===== config.mk =====
export PLATFORM = asap7
export DESIGN_NAME = adpll_gain_scheduler
export DESIGN_NICKNAME = d
export VERILOG_FILES = /design/src/rtl/adpll_pkg.sv /design/src/rtl/adpll_window_counter.sv /design/src/rtl/adpll_gain_scheduler.sv
export SDC_FILE = /design/constraint.sdc
export NUM_CORES = 1
export LEC_CHECK = 0
export BUFFER_PORTS_ARGS = -buffer_cell BUFx4_ASAP7_75t_R
export CORE_MARGIN = 2.5
export CORE_UTILIZATION = 47
export CORNER = BC
export CTS_CLUSTER_DIAMETER = 20
export DETAILED_ROUTE_END_ITERATION = 10
export GPL_TIMING_DRIVEN = 0
export PLACE_DENSITY = 0.75
export SLEW_MARGIN = 10
export SYNTH_ARGS = -nofsm -noshare
export SYNTH_HDL_FRONTEND = slang
export SYNTH_SLANG_ARGS = --single-unit

===== constraint.sdc =====
# times in ps, capacitances in fF
create_clock -name fpga_clk_i -period 220 [get_ports fpga_clk_i]
set_clock_uncertainty 20 [all_clocks]
set_input_delay 11 -clock fpga_clk_i [delete_from_list [all_inputs] [get_ports fpga_clk_i]]
set_output_delay 11 -clock fpga_clk_i [all_outputs]
set_load 2 [all_outputs]

===== src/rtl/adpll_pkg.sv =====
// Shared definitions for the ADPLL gain scheduler: state encodings, default widths
// and the saturating phase-error magnitude helper.
package adpll_pkg;

    localparam int PDET_WIDTH_DEF = 6;
    localparam int KP_WIDTH_DEF   = 8;
    localparam int KI_WIDTH_DEF   = 10;

    localparam logic [1:0] ST_IDLE    = 2'd0;
    localparam logic [1:0] ST_SETTLE  = 2'd1;
    localparam logic [1:0] ST_ACQUIRE = 2'd2;
    localparam logic [1:0] ST_TRACK   = 2'd3;

    // RAMP needs its own internal code but reports the TRACK encoding externally.
    typedef enum logic [2:0] {
        S_IDLE    = 3'd0,
        S_SETTLE  = 3'd1,
        S_ACQUIRE = 3'd2,
        S_TRACK   = 3'd3,
        S_RAMP    = 3'd4
    } state_t;

    function automatic logic [1:0] state_code(input state_t s);
        logic [2:0] raw;
        raw = s;
        if (s == S_RAMP) return ST_TRACK;
        return raw[1:0];
    endfunction

    // The most negative sample has no positive twin, so it clamps to the largest magnitude.
    function automatic logic [31:0] abs_sat(input logic signed [31:0] err, input int width);
        logic signed [31:0] most_neg;
        most_neg = -(32'sd1 <<< (width - 1));
        if (err == most_neg) return (32'd1 << (width - 1)) - 32'd1;
        if (err < 0) return 32'(-err);
        return 32'(err);
    endfunction

endpackage


===== src/rtl/adpll_window_counter.sv =====
// Saturating consecutive-sample counter; done flags the sample that reaches TERMINAL.
module adpll_window_counter #(
    parameter int TERMINAL = 16,
    parameter int CW       = $clog2(TERMINAL) + 1
) (
    input  logic          clk,
    input  logic          rst,
    input  logic          sample_valid,
    input  logic          in_window,
    input  logic          clear,
    output logic [CW-1:0] count,
    output logic          done
);

    localparam logic [CW-1:0] TERM      = CW'(TERMINAL);
    localparam logic [CW-1:0] TERM_LAST = CW'(TERMINAL - 1);

    assign done = sample_valid && in_window && (count >= TERM_LAST);

    always_ff @(posedge clk or posedge rst) begin
        if (rst) begin
            count <= '0;
        end else if (clear) begin
            count <= '0;
        end else if (sample_valid) begin
            if (!in_window) begin
                count <= '0;
            end else if (count != TERM) begin
                count <= count + CW'(1);
            end
        end
    end

endmodule


===== src/rtl/adpll_gain_scheduler.sv =====
// Sequences one ring ADPLL node IDLE -> SETTLE -> ACQUIRE -> TRACK and schedules KP/KI.
// Optional GAIN_RAMP_EN inserts a RAMP state that walks the gains to their track values.
module adpll_gain_scheduler
    import adpll_pkg::*;
#(
    parameter int PDET_WIDTH    = PDET_WIDTH_DEF,
    parameter int KP_WIDTH      = KP_WIDTH_DEF,
    parameter int KI_WIDTH      = KI_WIDTH_DEF,
    parameter int SETTLE_CYCLES = 256,
    parameter int LOCK_COUNT    = 16,
    parameter int UNLOCK_COUNT  = 4,
    parameter int LOCK_WINDOW   = 2
) (
    input  logic                  fpga_clk_i,
    input  logic                  reset_i,
    input  logic                  enable_i,
    input  logic [PDET_WIDTH-1:0] error_i,
    input  logic                  error_valid_i,
    input  logic [KP_WIDTH-1:0]   kp_acq_i,
    input  logic [KI_WIDTH-1:0]   ki_acq_i,
    input  logic [KP_WIDTH-1:0]   kp_trk_i,
    input  logic [KI_WIDTH-1:0]   ki_trk_i,
    output logic                  node_enable_o,
    output logic [KP_WIDTH-1:0]   kp_o,
    output logic [KI_WIDTH-1:0]   ki_o,
    output logic                  locked_o,
    output logic                  lock_lost_o,
    output logic [1:0]            state_o
);

    localparam int SW = $clog2(SETTLE_CYCLES) + 1;
    localparam int LW = $clog2(LOCK_COUNT) + 1;
    localparam int UW = $clog2(UNLOCK_COUNT) + 1;
    localparam logic [SW-1:0] SETTLE_LAST = SW'(SETTLE_CYCLES - 1);

    state_t                state, next_state;
    logic [SW-1:0]         settle_cnt;
    logic [PDET_WIDTH-1:0] err_mag;
    logic                  in_window;
    logic                  lock_done, unlock_done;
    logic                  lock_clear, unlock_clear;
    logic [LW-1:0]         lock_cnt;
    logic [UW-1:0]         unlock_cnt;
    logic [KP_WIDTH-1:0]   kp_nxt;
    logic [KI_WIDTH-1:0]   ki_nxt;
    logic                  cnt_unused;

    assign err_mag   = PDET_WIDTH'(abs_sat(32'(signed'(error_i)), PDET_WIDTH));
    assign in_window = (err_mag <= PDET_WIDTH'(LOCK_WINDOW));

    assign lock_clear   = (state != S_ACQUIRE) || (next_state != S_ACQUIRE);
    assign unlock_clear = (state != S_TRACK)   || (next_state != S_TRACK);
    assign cnt_unused   = ^{lock_cnt, unlock_cnt};

    adpll_window_counter #(.TERMINAL(LOCK_COUNT), .CW(LW)) u_lock_cnt (
        .clk          (fpga_clk_i),
        .rst          (reset_i),
        .sample_valid (error_valid_i),
        .in_window    (in_window),
        .clear        (lock_clear),
        .count        (lock_cnt),
        .done         (lock_done)
    );

    // Same counter reused for misses: an in-window sample breaks the run.
    adpll_window_counter #(.TERMINAL(UNLOCK_COUNT), .CW(UW)) u_unlock_cnt (
        .clk          (fpga_clk_i),
        .rst          (reset_i),
        .sample_valid (error_valid_i),
        .in_window    (!in_window),
        .clear        (unlock_clear),
        .count        (unlock_cnt),
        .done         (unlock_done)
    );

    always_comb begin
        next_state = state;
        kp_nxt     = '0;
        ki_nxt     = '0;
        if (!enable_i) begin
            next_state = S_IDLE;
        end else begin
            case (state)
                S_IDLE:    next_state = S_SETTLE;
                S_SETTLE:  if (settle_cnt == SETTLE_LAST) next_state = S_ACQUIRE;
`ifdef GAIN_RAMP_EN
                S_ACQUIRE: if (lock_done) next_state = S_RAMP;
                S_RAMP: begin
                    if (error_valid_i && !in_window)
                        next_state = S_ACQUIRE;
                    else if (kp_o == kp_trk_i && ki_o == ki_trk_i)
                        next_state = S_TRACK;
                end
`else
                S_ACQUIRE: if (lock_done) next_state = S_TRACK;
`endif
                S_TRACK:   if (unlock_done) next_state = S_ACQUIRE;
                default:   next_state = S_IDLE;
            endcase
        end

        case (next_state)
            S_SETTLE, S_ACQUIRE: begin
                kp_nxt = kp_acq_i;
                ki_nxt = ki_acq_i;
            end
            S_TRACK: begin
                kp_nxt = kp_trk_i;
                ki_nxt = ki_trk_i;
            end
`ifdef GAIN_RAMP_EN
            S_RAMP: begin
                kp_nxt = kp_o;
                ki_nxt = ki_o;
                if (state == S_RAMP && error_valid_i) begin
                    if (kp_o < kp_trk_i)      kp_nxt = kp_o + KP_WIDTH'(1);
                    else if (kp_o > kp_trk_i) kp_nxt = kp_o - KP_WIDTH'(1);
                    if (ki_o < ki_trk_i)      ki_nxt = ki_o + KI_WIDTH'(1);
                    else if (ki_o > ki_trk_i) ki_nxt = ki_o - KI_WIDTH'(1);
                end
            end
`endif
            default: begin
                kp_nxt = '0;
                ki_nxt = '0;
            end
        endcase
    end

    // Every output is registered from the next-state decode so they all move together.
    always_ff @(posedge fpga_clk_i or posedge reset_i) begin
        if (reset_i) begin
            state         <= S_IDLE;
            settle_cnt    <= '0;
            node_enable_o <= 1'b0;
            kp_o          <= '0;
            ki_o          <= '0;
            locked_o      <= 1'b0;
            lock_lost_o   <= 1'b0;
            state_o       <= ST_IDLE;
        end else begin
            state         <= next_state;
            node_enable_o <= (next_state != S_IDLE);
            kp_o          <= kp_nxt;
            ki_o          <= ki_nxt;
            locked_o      <= (next_state == S_TRACK);
            state_o       <= state_code(next_state);
            if (state == S_TRACK && next_state == S_ACQUIRE)
                lock_lost_o <= 1'b1;
            if (state == S_SETTLE && next_state == S_SETTLE) begin
                if (settle_cnt != SW'(SETTLE_CYCLES))
                    settle_cnt <= settle_cnt + SW'(1);
            end else begin
                settle_cnt <= '0;
            end
        end
    end

endmodule


# --- Word-level counts from Yosys, hierarchy flattened ---
# Index checks and enable logic that the tools add are counted.
totals:
  regBits: 43
  latch_bits: 0
  ram_bits: 0
  romBits: 0
  inputBits: 46
  out_inout_bits: 23
  mem_count: 0
op_classes:
  add_sub_neg: 4
  multipliers: 0
  n_div: 0
  n_lt_le_gt_ge: 4
  n_eq_ne: 18
  shift: 0
  muxes: 27
  bitwise: 0
  reduce_logical: 17
op_table:
  columns: ["cell", "n"]
  rows:
  - ["3-bit 2-to-1 mux", 8]
  - ["6-bit 2-to-1 mux", 4]
  - ["5-bit 2-to-1 mux", 4]
  - ["10-bit one-hot mux with 2 select lines", 1]
  - ["9-bit 2-to-1 mux", 2]
  - ["8-bit one-hot mux with 2 select lines", 1]
  - ["3-bit by 2-bit == test with 1-bit output, second input constant", 4]
  - ["3-bit by 2-bit inequality test with 1-bit output, second input constant", 4]
  - ["3-bit one-hot mux with 4 select lines", 1]
  - ["9-bit by 1-bit adder with 9-bit output, second input constant", 1]
  - ["9-bit by 8-bit == test with 1-bit output, second input constant", 1]
  - ["9-bit inequality test, second input constant", 1]
  - ["3-bit by 1-bit == test with 1-bit output, second input constant", 2]
  - ["6-bit == test, second input constant", 1]
  - ["6-bit by 2-bit less-or-equal comparator with 1-bit output, second input constant", 1]
  - ["1-bit logical AND", 6]
  - ["6-bit by 1-bit less-than comparator with 1-bit output, second input constant", 1]
  - ["6-bit negation", 1]
  - ["3-bit nonzero test", 2]
  - ["5-bit by 1-bit adder with 5-bit output, second input constant", 1]
  - ["5-bit by 4-bit greater-or-equal comparator with 1-bit output, second input constant", 1]
  - ["5-bit inequality test, second input constant", 1]
  - ["1-bit 2-to-1 mux", 4]
  - ["2-bit 2-to-1 mux", 2]
  - ["12 further kinds", 15]

# --- Longest topological paths before layout ---
# Gate-level depths: netlist of run 1.
depth:
  depth_word: 16
  mapped_depth: 7
  ltp_nobuf: 5

# --- By module ---
# Synthesis of run 1 repeated with hierarchy kept, for this count alone.
hier_totals:
  cells_unflattened: 231
  area_unflattened_um2: 31.712
modules_own_cells:
  columns: ["module", "instances", "cells_each", "area_each_um2", "seq_area_each_um2"]
  rows:
  - ["adpll_gain_scheduler", 1, 168, 23.459, 12.131]
  - ["adpll_window_counter (u_lock_cnt)", 1, 39, 5.176, 1.895]
  - ["adpll_window_counter (u_unlock_cnt)", 1, 24, 3.076, 1.137]

# --- Worst setup path before layout of run 1 ---
# OpenSTA, ideal clock, no wires.
synth_timing:
  path_type: "register -> register"
  start: "reg settle_cnt[0]"
  end: "reg u_unlock_cnt.count[2]"
  setup_time_ps: 14.9
  arrival_time_ps: 211.7
  setup_slack_ps: -26.6
  path_stages_with_launch: 8
  path_buffers: 2
  synth_period_minus_slack_ps: 246.6
  path_cell_list: "DFFASRHQNx1 -> OR4x1 -> OR4x1 -> AO21x1 -> BUFx6f -> NOR2x2 -> BUFx6f -> AND4x2"
synth_via:
  elab_chain_len: 8
synth_rtl:
  columns: ["item", "line", "source"]
  rows:
  - ["start, declared", "adpll_gain_scheduler.sv:37", "logic [SW-1:0] settle_cnt;"]
  - ["start signal, assigned", "adpll_gain_scheduler.sv:152", "settle_cnt <= settle_cnt + SW'(1);"]
  - ["9-bit by 8-bit == test with 1-bit output *", "adpll_gain_scheduler.sv:85", "S_SETTLE: if (settle_cnt == SETTLE_LAST) next_state = S_ACQUIRE;"]
  - ["3-bit 2-to-1 mux *", "adpll_gain_scheduler.sv:85", null]
  - ["3-bit one-hot mux with 4 select lines *", "adpll_gain_scheduler.sv:83", "case (state)"]
  - ["3-bit 2-to-1 mux *", "adpll_gain_scheduler.sv:80", "if (!enable_i) begin"]
  - ["3-bit by 2-bit inequality test with 1-bit output *", "adpll_gain_scheduler.sv:52", "assign unlock_clear = (state != S_TRACK) || (next_state != S_TRACK);"]
  - ["1-bit logical OR *", "adpll_gain_scheduler.sv:52", null]
  - ["3-bit nonzero test (no line) / 2-bit nonzero test (equally long branches)", null, null]
  - ["2-bit AND reduction (no line)", null, null]
  - ["end signal, assigned", "adpll_window_counter.sv:29", "count <= count + CW'(1);"]
  - ["end, declared", "adpll_window_counter.sv:11", "output logic [CW-1:0] count,"]
# Every way passes the cells marked *; elsewhere a longest branch is shown, timed or not.
# A chain may end at the register's enable or synchronous reset.

# --- Worst setup path in the final report of run 1 ---
layout_timing:
  start: "reg settle_cnt[3]"
  end: "reg u_unlock_cnt.count[2]"
# The elaborated chain is that of the path after synthesis.

==> run metrics, run 1 <==
Placed Instance Area 39.4 sq um; Core Util, Final 0.810; # nets final 461; worst setup path end u_unlock_cnt.count[2]; CP max FO 5; Chip Height 12.9 microns; status finished, violations left; number of inserted diodes 0; Max Slew Vio Count 0; global-route wire length before repair ~1.3 mm; Cell Area, Synth 29.1 sq um; syn avg cell area 0.147 sq um; final worst-path cycle share 1.05; WL/cell approximately 1.8 microns; Residual DRC 0; first drt pass iteration count 3; I/O pin cnt between 60 and 70; Post-DRT Antenna Nets 0; Max VDD drop ~0.0026 V; violated checks negative setup slack; Synth area leaders DFFASRHQNx1 (52%), AO21x1 (7.8%), OA211x2 (7.6%); synth warn 1; GRT Util Overall 0.0613; Clock Latency Late Sink slightly above 40 ps; leakage 25.1 nW; top cell type's share of synthesized area 0.520; Clock Sinks 40; DR WL M3 ~410 microns; largest net degree at the start of global routing 41; dpl ws -38.4 ps; Max Root-Sink Buffers 2; CTS tree built; wire length on M2 296 microns; R2R setup slack -11 ps; Post-synth ARST share 1.00; ys flop type DFFASRHQNx1; Seq/Total Area, Yosys 0.520; crit end category register; Netlist cell types 30; GRT overflow 0; fmax 4340 MHz; routed via count roughly 2800; commonest cells in the netlist DFFASRHQNx1 (40), INVx1 (32), AO21x1 (26), OA211x2 (19), AND3x1 (12); share of cells above drive strength 1 0.548; post-synthesis register bit count 40; hold depth 5; most common cell in the synthesized netlist DFFASRHQNx1; die width 12.9 microns; reg-to-reg startpoint settle_cnt[3]; Final Hold Vio Count 0; Vias/cell 5.91; Register Area between 15 and 20 sq um; cell area after layout 48.0 sq um; routed wl M4 approximately 110 microns; Worst-path clk slew approximately 28 ps; RSZ-0062 raised after global routing yes; worst setup slack after layout -10.6 ps; Worst Setup SP settle_cnt[3]; Starting Density 0.492; Mapped Cells 198; Startpoint Class register; GP Congestion 0.522; multi-input logic area 11.5 sq um; Worst Reg-to-Reg Cells 7; Max Cap Viol 0; H-tree depth 2; Setup CP Type register to register; Port Buffer Count 68; Core ar. 59.2 sq um; PwrDens 9990 mW/mm^2; fillcell total approximately 270; Iter 0 DRT Violations 84; post-synth top area cell DFFASRHQNx1; vias in the first global route about 2500; post-detail-place hpwl 541 microns; worst hold path class input port to register; Clock Tree Root BUFx2; CP arrival 238 ps; fin crit period 231 ps; Area Growth Syn to Fin 64.6%; CP required approximately 230 ps; Final setup viols 19; relative slew slack 0.228; worst r2r dst u_unlock_cnt.count[2]; die footprint 166 sq um; Slew @ Worst Pin 247 ps; # rows 28; total CTS buffers 5; final WL 867 microns
## placed cells by master, fill, tap and decap left out, drive strengths merged, types with 3 or more instances in the layout
master / n
INV: 33
NAND2: 10
OR3: 6
DFFASRHQN: 40
TIEHI: 40
OA211: 19
AND2: 5
AND4: 3
NOR2: 6
AO21: 26
OR4: 5
AND3: 12
OR2: 5
BUF: 190
OAI21: 4
## worst max-delay path: stages (launching register included)
cell and delay (ps):
DFFASRHQNx1 50, OR4x2 34, OR4x1 27, AO21x1 21
BUFx6f 15, NOR2x2 10, BUFx6f 15, AND4x2 23
## flip-flops by register name, summed over array words and instances, names as in the netlist
name,flops
ki_o,10
settle_cnt,9
kp_o,8
u_lock_cnt.count,5
u_unlock_cnt.count,3
lock_lost_o,1
locked_o,1
node_enable_o,1
state,1
state_o,1
## how the worst min path moves through the flow
stage / to / start
2_1_floorplan: state[0] / enable_i
3_3_place_gp: ki_o[6] / ki_trk_i[6]
3_5_place_dp: ki_o[0] / ki_trk_i[0]
4_1_cts: kp_o[3] / kp_acq_i[3]
5_1_grt: ki_o[1] / ki_acq_i[1]
6_report: kp_o[1] / kp_trk_i[1]
## power breakdown
part | total, mW | switching (mW) | internal, mW | leakage, nW
Combinational | 0.130 | 0.0485 | 0.0812 | 20.3
Sequential | 0.184 | 0.00322 | 0.180 | 4.23
Clock | 0.166 | 0.0920 | 0.0741 | 0.571
## what timing repair did
item	CTS	global route
setup buffers	9	2
endpoints found under the hold margin	26	8
pin swaps	3	3
cloned	1	1
hold buffers	81	9
resized for setup	2	3
endpoints found under the setup margin	22	20
## logic make-up (layout without fill, tap and decap cells)
logic type                Yosys count  after routing  share of synthesized area
and+or+nand+nor                    55             55                      0.176
buffers and inverters              44            223                     0.0845
AOI/OAI and AO/OA                  56             56                      0.207
other                               1             40                    0.00150
DFF                                40             40                      0.520
xor gates and xnor gates            2              2                     0.0110
## through the flow
step	cells	hold WS [ps]	power (mW)	TNS, ps
global route	472	-0.140	0.494	-234
detailed placement	361	10.9	0.281	-628
floorplan	237	-7.99	0.232	-324
CTS	460	0.0463	0.474	-218
global placement	361	10.6	0.280	-584
finish	472	1.72	0.479	-145
## layout make-up
type / instances / area share
Buffer: 12 / 0.0228
Clock buffer: 7 / 0.0149
Clock inverter: 1 / 0.00152
Inverter: 32 / 0.0292
Multi-Input combinational cell: 113 / 0.240
Sequential cell: 40 / 0.316
Tap cell: 56 / 0.0340
Tie cell: 40 / 0.0365
Timing Repair Buffer: 171 / 0.305
## routing by layer
metal | vias to the layer above | global-route usage
M6 | 0 | 0
M5 | 2 | 0.0297
M2 | 1506 | 0.118
M3 | 180 | 0.119
M7 | - | 0
M4 | 37 | 0.0339
M1 | 1063 | -
Note: power is estimated with default switching activity, not from simulation.
==> run 2, diff against run 1 <==
==> constraint.sdc (replaced) <==
# times in ps, capacitances in fF
create_clock -name fpga_clk_i -period 220 [get_ports fpga_clk_i]
set_clock_uncertainty 20 [all_clocks]
set_input_delay 33 -clock fpga_clk_i [delete_from_list [all_inputs] [get_ports fpga_clk_i]]
set_output_delay 33 -clock fpga_clk_i [all_outputs]
set_load 2 [all_outputs]
==> run 2 against run 1 <==
Compared with the run above: the flow still finishes with violations (negative setup slack); die area unchanged; clock-buffer cell count unchanged; sequential power about the same; worst hold slack improved by 0.12 ps; via count is 13% lower.
==> run metrics, run 2 (synthesized netlist as in run 1, its figures left out) <==
global-route wire length before repair 1.17 mm (-9.8%); Max Root-Sink Buffers 2 (unchanged); first drt pass iteration count 3 (unchanged); Worst-path clk slew 26 ps (-2 ps); final worst-path cycle share 1.05 (-0.00177); GRT Util Overall 0.0552 (-0.00611); RSZ-0062 raised after global routing yes; Max Slew Vio Count 0 (unchanged); WL/cell 1.78 microns (-3.1%); Largest register FFs 10 (unchanged); Core ar. 59.2 sq um (unchanged); H-tree depth 2 (unchanged); Startpoint Class register; vias in the first global route 2303 (-9.1%); I/O pin cnt 69 (unchanged); # rows 28 (unchanged); Clock Tree Root BUFx2; Max VDD drop 0.00253 V (-2.8%); crit end category register; Residual DRC 0 (unchanged); share of cells above drive strength 1 0.481 (-0.0674); Slew @ Worst Pin 242 ps (-4.63 ps); leakage 22.8 nW (-9.4%); commonest non-fill, non-tap cells in the layout BUFx4 (68), BUFx2 (50), DFFASRHQNx1 (40), TIEHIx1 (40), INVx1 (32); CTS tree built; hold depth 3 (-2); worst setup slack after layout -10.2 ps (+0.390 ps); largest net degree at the start of global routing 41 (unchanged); final hold slack 1.83 ps (+0.116 ps); commonest non-fill, non-tap cell in the layout BUFx4; fmax 4340 MHz (+0.17%); Starting Density 0.492 (unchanged); die footprint 166 sq um (unchanged); Final setup viols 19 (unchanged); relative slew slack 0.243 (+0.0145); Setup CP Type register to register; Clock Sinks 40 (unchanged); Post-DRT Antenna Nets 0 (unchanged); final WL 744 microns (-14%); worst hold path class input port to register; post-detail-place hpwl 541 microns (unchanged); die width 12.9 microns (unchanged); Placed Instance Area 39.4 sq um (unchanged); Cells after DPL 361 (unchanged); largest registers ki_o (10), settle_cnt (9), kp_o (8); Chip Height 12.9 microns (unchanged); Area Growth Syn to Fin 51.1%; Fin Setup TNS -124 ps (+20.3 ps); Port Buffer Count 68 (unchanged); number of inserted diodes 0 (unchanged); multi-input logic area 11.5 sq um (unchanged); Worst Reg-to-Reg Cells 7 (unchanged); Max Cap Viol 0 (unchanged); routed via count 2420 (-13%); fillcell total 327 (+19%); Non-Filler Instances 418 (-11%); total CTS buffers 5 (unchanged); GP Congestion 0.522 (unchanged); Register Area 15.2 sq um (unchanged); PwrDens 10300 mW/mm^2 (+3.3%); violated checks negative setup slack; Final Hold Vio Count 0 (unchanged); Vias/cell 5.79 (-2.0%); GRT overflow 0 (unchanged); Iter 0 DRT Violations 72 (-14%); CP max FO 5 (unchanged); cell area after layout 44.0 sq um (-8.2%); Clock Latency Late Sink 40 ps (about the same); CP arrival 237 ps (about the same); most flop-heavy register ki_o; fin crit period 230 ps (-0.390 ps); status finished, violations left; CP required 227 ps (about the same); # nets final 407 (-12%)
## run 2: worst paths after layout
kind,start,end,slack [ps]
setup / recovery,settle_cnt[3],u_unlock_cnt.count[2],-10
hold / removal,ki_trk_i[7],ki_o[7],2
setup reg to reg,settle_cnt[3],u_unlock_cnt.count[2],-10
hold reg to reg,u_lock_cnt.count[3],u_lock_cnt.count[3],24
max in group asynchronous,reset_i,u_lock_cnt.count[1],104
min in group asynchronous,reset_i,settle_cnt[0],38
## run 2: repair_timing
item                       in CTS  in global routing
resized for setup               2                  3
setup endpoints to repair      22                 20
hold endpoints to repair       19                  0
setup buffers                   9                  2
hold buffers                   36                  0
pin swaps                       3                  3
cloned                          1                  1
## run 2: report_power, final
group	total [mW]	internal (mW)	switching (mW)
Clock	0.165	0.0741	0.0906
Sequential	0.184	0.180	0.00318
Combinational	0.106	0.0653	0.0411
Total	0.455	0.320	0.135
## run 2: layout make-up
cell class | instances | area share
Sequential cell | 40 | 0.344
Timing Repair Buffer | 117 | 0.243
Inverter | 32 | 0.0318
Tie cell | 40 | 0.0397
Multi-Input combinational cell | 113 | 0.261
Clock buffer | 7 | 0.0162
Clock inverter | 1 | 0.00166
Buffer | 12 | 0.0248
Tap cell | 56 | 0.0371
## run 2: worst max-delay path: stages, from the launching register on
cell         delay, ps
DFFASRHQNx1         50
OR4x2               34
OR4x1               27
AO21x1              21
BUFx6f              15
NOR2x2              10
BUFx6f              15
AND4x2              23
## run 2: routing by layer
layer | track usage | routed length [microns] | part of all wire
M7 | 0 | 0 | 0
M2 | 0.109 | 262 | 0.35
M4 | 0.0342 | 99 | 0.13
M5 | 0.0262 | 48 | 0.065
M6 | 0 | 0 | 0
M3 | 0.102 | 335 | 0.45
## run 2: per-stage QoR
step | worst slack [ps] | total power, mW | utilization
detailed placement | -38.4 | 0.281 | 0.666
finish | -10.2 | 0.455 | 0.744
global placement | -36.4 | 0.280 | 0.666
floorplan | -24.9 | 0.232 | -
CTS | -13.4 | 0.457 | 0.739
global route | -15.8 | 0.469 | 0.744
==> run 3, diff against run 2 <==
- CTS_CLUSTER_SIZE: unset -> 16
- HOLD_SLACK_MARGIN: unset -> 8.0
==> run 3 against run 2 <==
Compared with the run above: the run still ends with negative setup slack unresolved; die area is the same; clock power is essentially flat; worst hold slack gained 9.0 ps; worst setup slack is essentially flat; non-clock buffer count grew 4; register-to-register slack is essentially flat.
==> run metrics, run 3 (synthesized netlist as in run 1, its figures left out) <==
Clock Latency Late Sink 40 ps (about the same); global-route wire length before repair 1.17 mm (about the same); CTS tree built; final worst-path cycle share 1.05 (about the same); Worst Setup SP settle_cnt[3]; largest net degree at the start of global routing 41 (unchanged); Fin Setup TNS -129 ps (-4.93 ps); Final Power 0.456 mW (+0.35%); Post-DRT Antenna Nets 0 (unchanged); worst r2r dst u_unlock_cnt.count[2]; Startpoint Class register; Core Util, Final 0.749 (+0.00493); Clock Sinks 40 (unchanged); Core ar. 59.2 sq um (unchanged); Slew @ Worst Pin 244 ps (+1.83 ps); RSZ-0062 raised after global routing yes; logic gate share of total power 0.237 (+0.003); Chip Height 12.9 microns (unchanged); vias in the first global route 2306 (+0.13%); relative slew slack 0.237 (-0.00571); fmax 4340 MHz (about the same); critical path's most frequent cell BUFx6f; number of inserted diodes 0 (unchanged); WL/cell 1.77 microns (-0.42%); most flop-heavy register ki_o; slowest stage delay, CP 50 ps (about the same); Vias/cell 5.80 (+0.20%); fillcell total 324 (-0.92%); largest registers ki_o (10), settle_cnt (9), kp_o (8); Max Cap Viol 0 (unchanged); CP max FO 5 (unchanged); Final Hold Vio Count 0 (unchanged); Port Buffer Count 68 (unchanged); violated checks negative setup slack; crit end category register; die footprint 166 sq um (unchanged); die width 12.9 microns (unchanged); Psw 0.135 mW (+0.33%); worst hold path class input port to register; Worst path depth 7 (unchanged); GP Congestion 0.522 (unchanged); commonest non-fill, non-tap cell in the layout BUFx4; routed via count 2448 (+1.2%); leakage 22.9 nW (+0.76%); Max VDD drop 0.00253 V (about the same); Setup CP Type register to register; Clock Tree Root BUFx2; Area Growth Syn to Fin 52.1%; CP required 227 ps (about the same); # rows 28 (unchanged); commonest non-fill, non-tap cells in the layout BUFx4 (68), BUFx2 (54), DFFASRHQNx1 (40), TIEHIx1 (40), INVx1 (32); Sequential Power Share 0.402 (-0.002); Final setup viols 19 (unchanged); Max Slew Vio Count 0 (unchanged); total CTS buffers 5 (unchanged); Slowest cell on crit path DFFASRHQNx1; Residual DRC 0 (unchanged); GRT Util Overall 0.0552 (about the same); worst setup slack after layout -10.2 ps (+0.00590 ps); Top delay family on crit path simple AND/OR/NAND/NOR gates; Largest register FFs 10 (unchanged); I/O pin cnt 69 (unchanged); dpl ws -38.4 ps (unchanged); final WL 748 microns (+0.54%); Iter 0 DRT Violations 69 (-4.2%); Worst-path clk slew 28 ps (about the same); reg-to-reg startpoint settle_cnt[3]; Clock power frac 0.361 (about the same); CP arrival 237 ps (about the same); Net Sw Frac 0.297 (about the same); final hold slack 10.9 ps (+9.04 ps); Worst Reg-to-Reg Cells 7 (unchanged); status finished, violations left; fin crit period 230 ps (-0.00590 ps); Starting Density 0.492 (unchanged); first drt pass iteration count 3 (unchanged); crit path cell chain OR4x2, OR4x1, AO21x1, BUFx6f, NOR2x2, BUFx6f, AND4x2; PwrDens 10300 mW/mm^2 (-0.31%); share of cells above drive strength 1 0.486 (+0.00568); R2R setup slack -10 ps (about the same); post-detail-place hpwl 541 microns (unchanged); Max Root-Sink Buffers 2 (unchanged); worst setup path end u_unlock_cnt.count[2]; CP bufs+invs 2 (unchanged); # nets final 411 (+0.98%); P_int 0.321 mW (+0.37%); H-tree depth 2 (unchanged); GRT overflow 0 (unchanged)
==> run 3: cell count changes in the layout (fill, tap and decap cells not counted), sizes merged <==
cell	delta
BUF	+4
==> run 3: worst min path at each step <==
stage	start	end	slack (ps)	cells past startpoint
global route	kp_acq_i[2]	kp_o[2]	8	3
finish	kp_acq_i[0]	kp_o[0]	11	3
detailed placement	u_lock_cnt.count[3]	u_lock_cnt.count[3]	24	1
floorplan	enable_i	state[0]	14	2
CTS	kp_acq_i[0]	kp_o[0]	10	3
global placement	u_lock_cnt.count[3]	u_lock_cnt.count[3]	23	1
==> run 3: cell type report <==
cell class	count	area, sq um	area share
Timing Repair Buffer	121	11.0	0.248
Inverter	32	1.40	0.0316
Sequential cell	40	15.2	0.342
Tap cell	56	1.63	0.0368
Buffer	12	1.09	0.0247
Tie cell	40	1.75	0.0395
Multi-Input combinational cell	113	11.5	0.260
Clock buffer	7	0.714	0.0161
Clock inverter	1	0.0729	0.00164
==> run 3: timing repair <==
action | 4_1_cts | 5_1_grt
setup buffers | 9 | 2
resized for setup | 2 | 3
hold buffers | 38 | 2
endpoints found under the hold margin | 20 | 2
cloned | 1 | 1
endpoints found under the setup margin | 22 | 20
pin swaps | 3 | 3
==> run 3: tightest hold or removal path: stages <==
cell	delay, ps
BUFx4	15
OA211x2	24
AO21x1	13
==> run 3: metal layers <==
layer  routed length [microns]  GRT usage
M6                           0          0
M2                         273      0.110
M4                          92     0.0342
M3                         335      0.102
M5                          47     0.0262
M7                           0          0
==> run 3: through the flow <==
step / instance area (sq um) / std cells
2_1_floorplan: 30.9 / 237
3_3_place_gp: 39.4 / 361
3_5_place_dp: 39.4 / 361
4_1_cts: 43.9 / 417
5_1_grt: 44.3 / 422
6_report: 44.3 / 422
==> run 3: power by group through the flow <==
stage	Sequential (mW)	Combinational, mW	Clock (mW)
2_1_floorplan	0.189	0.0428	0
5_1_grt	0.184	0.113	0.174
4_1_cts	0.184	0.107	0.166
6_report	0.184	0.108	0.165
3_5_place_dp	0.190	0.0908	0
3_3_place_gp	0.190	0.0901	0
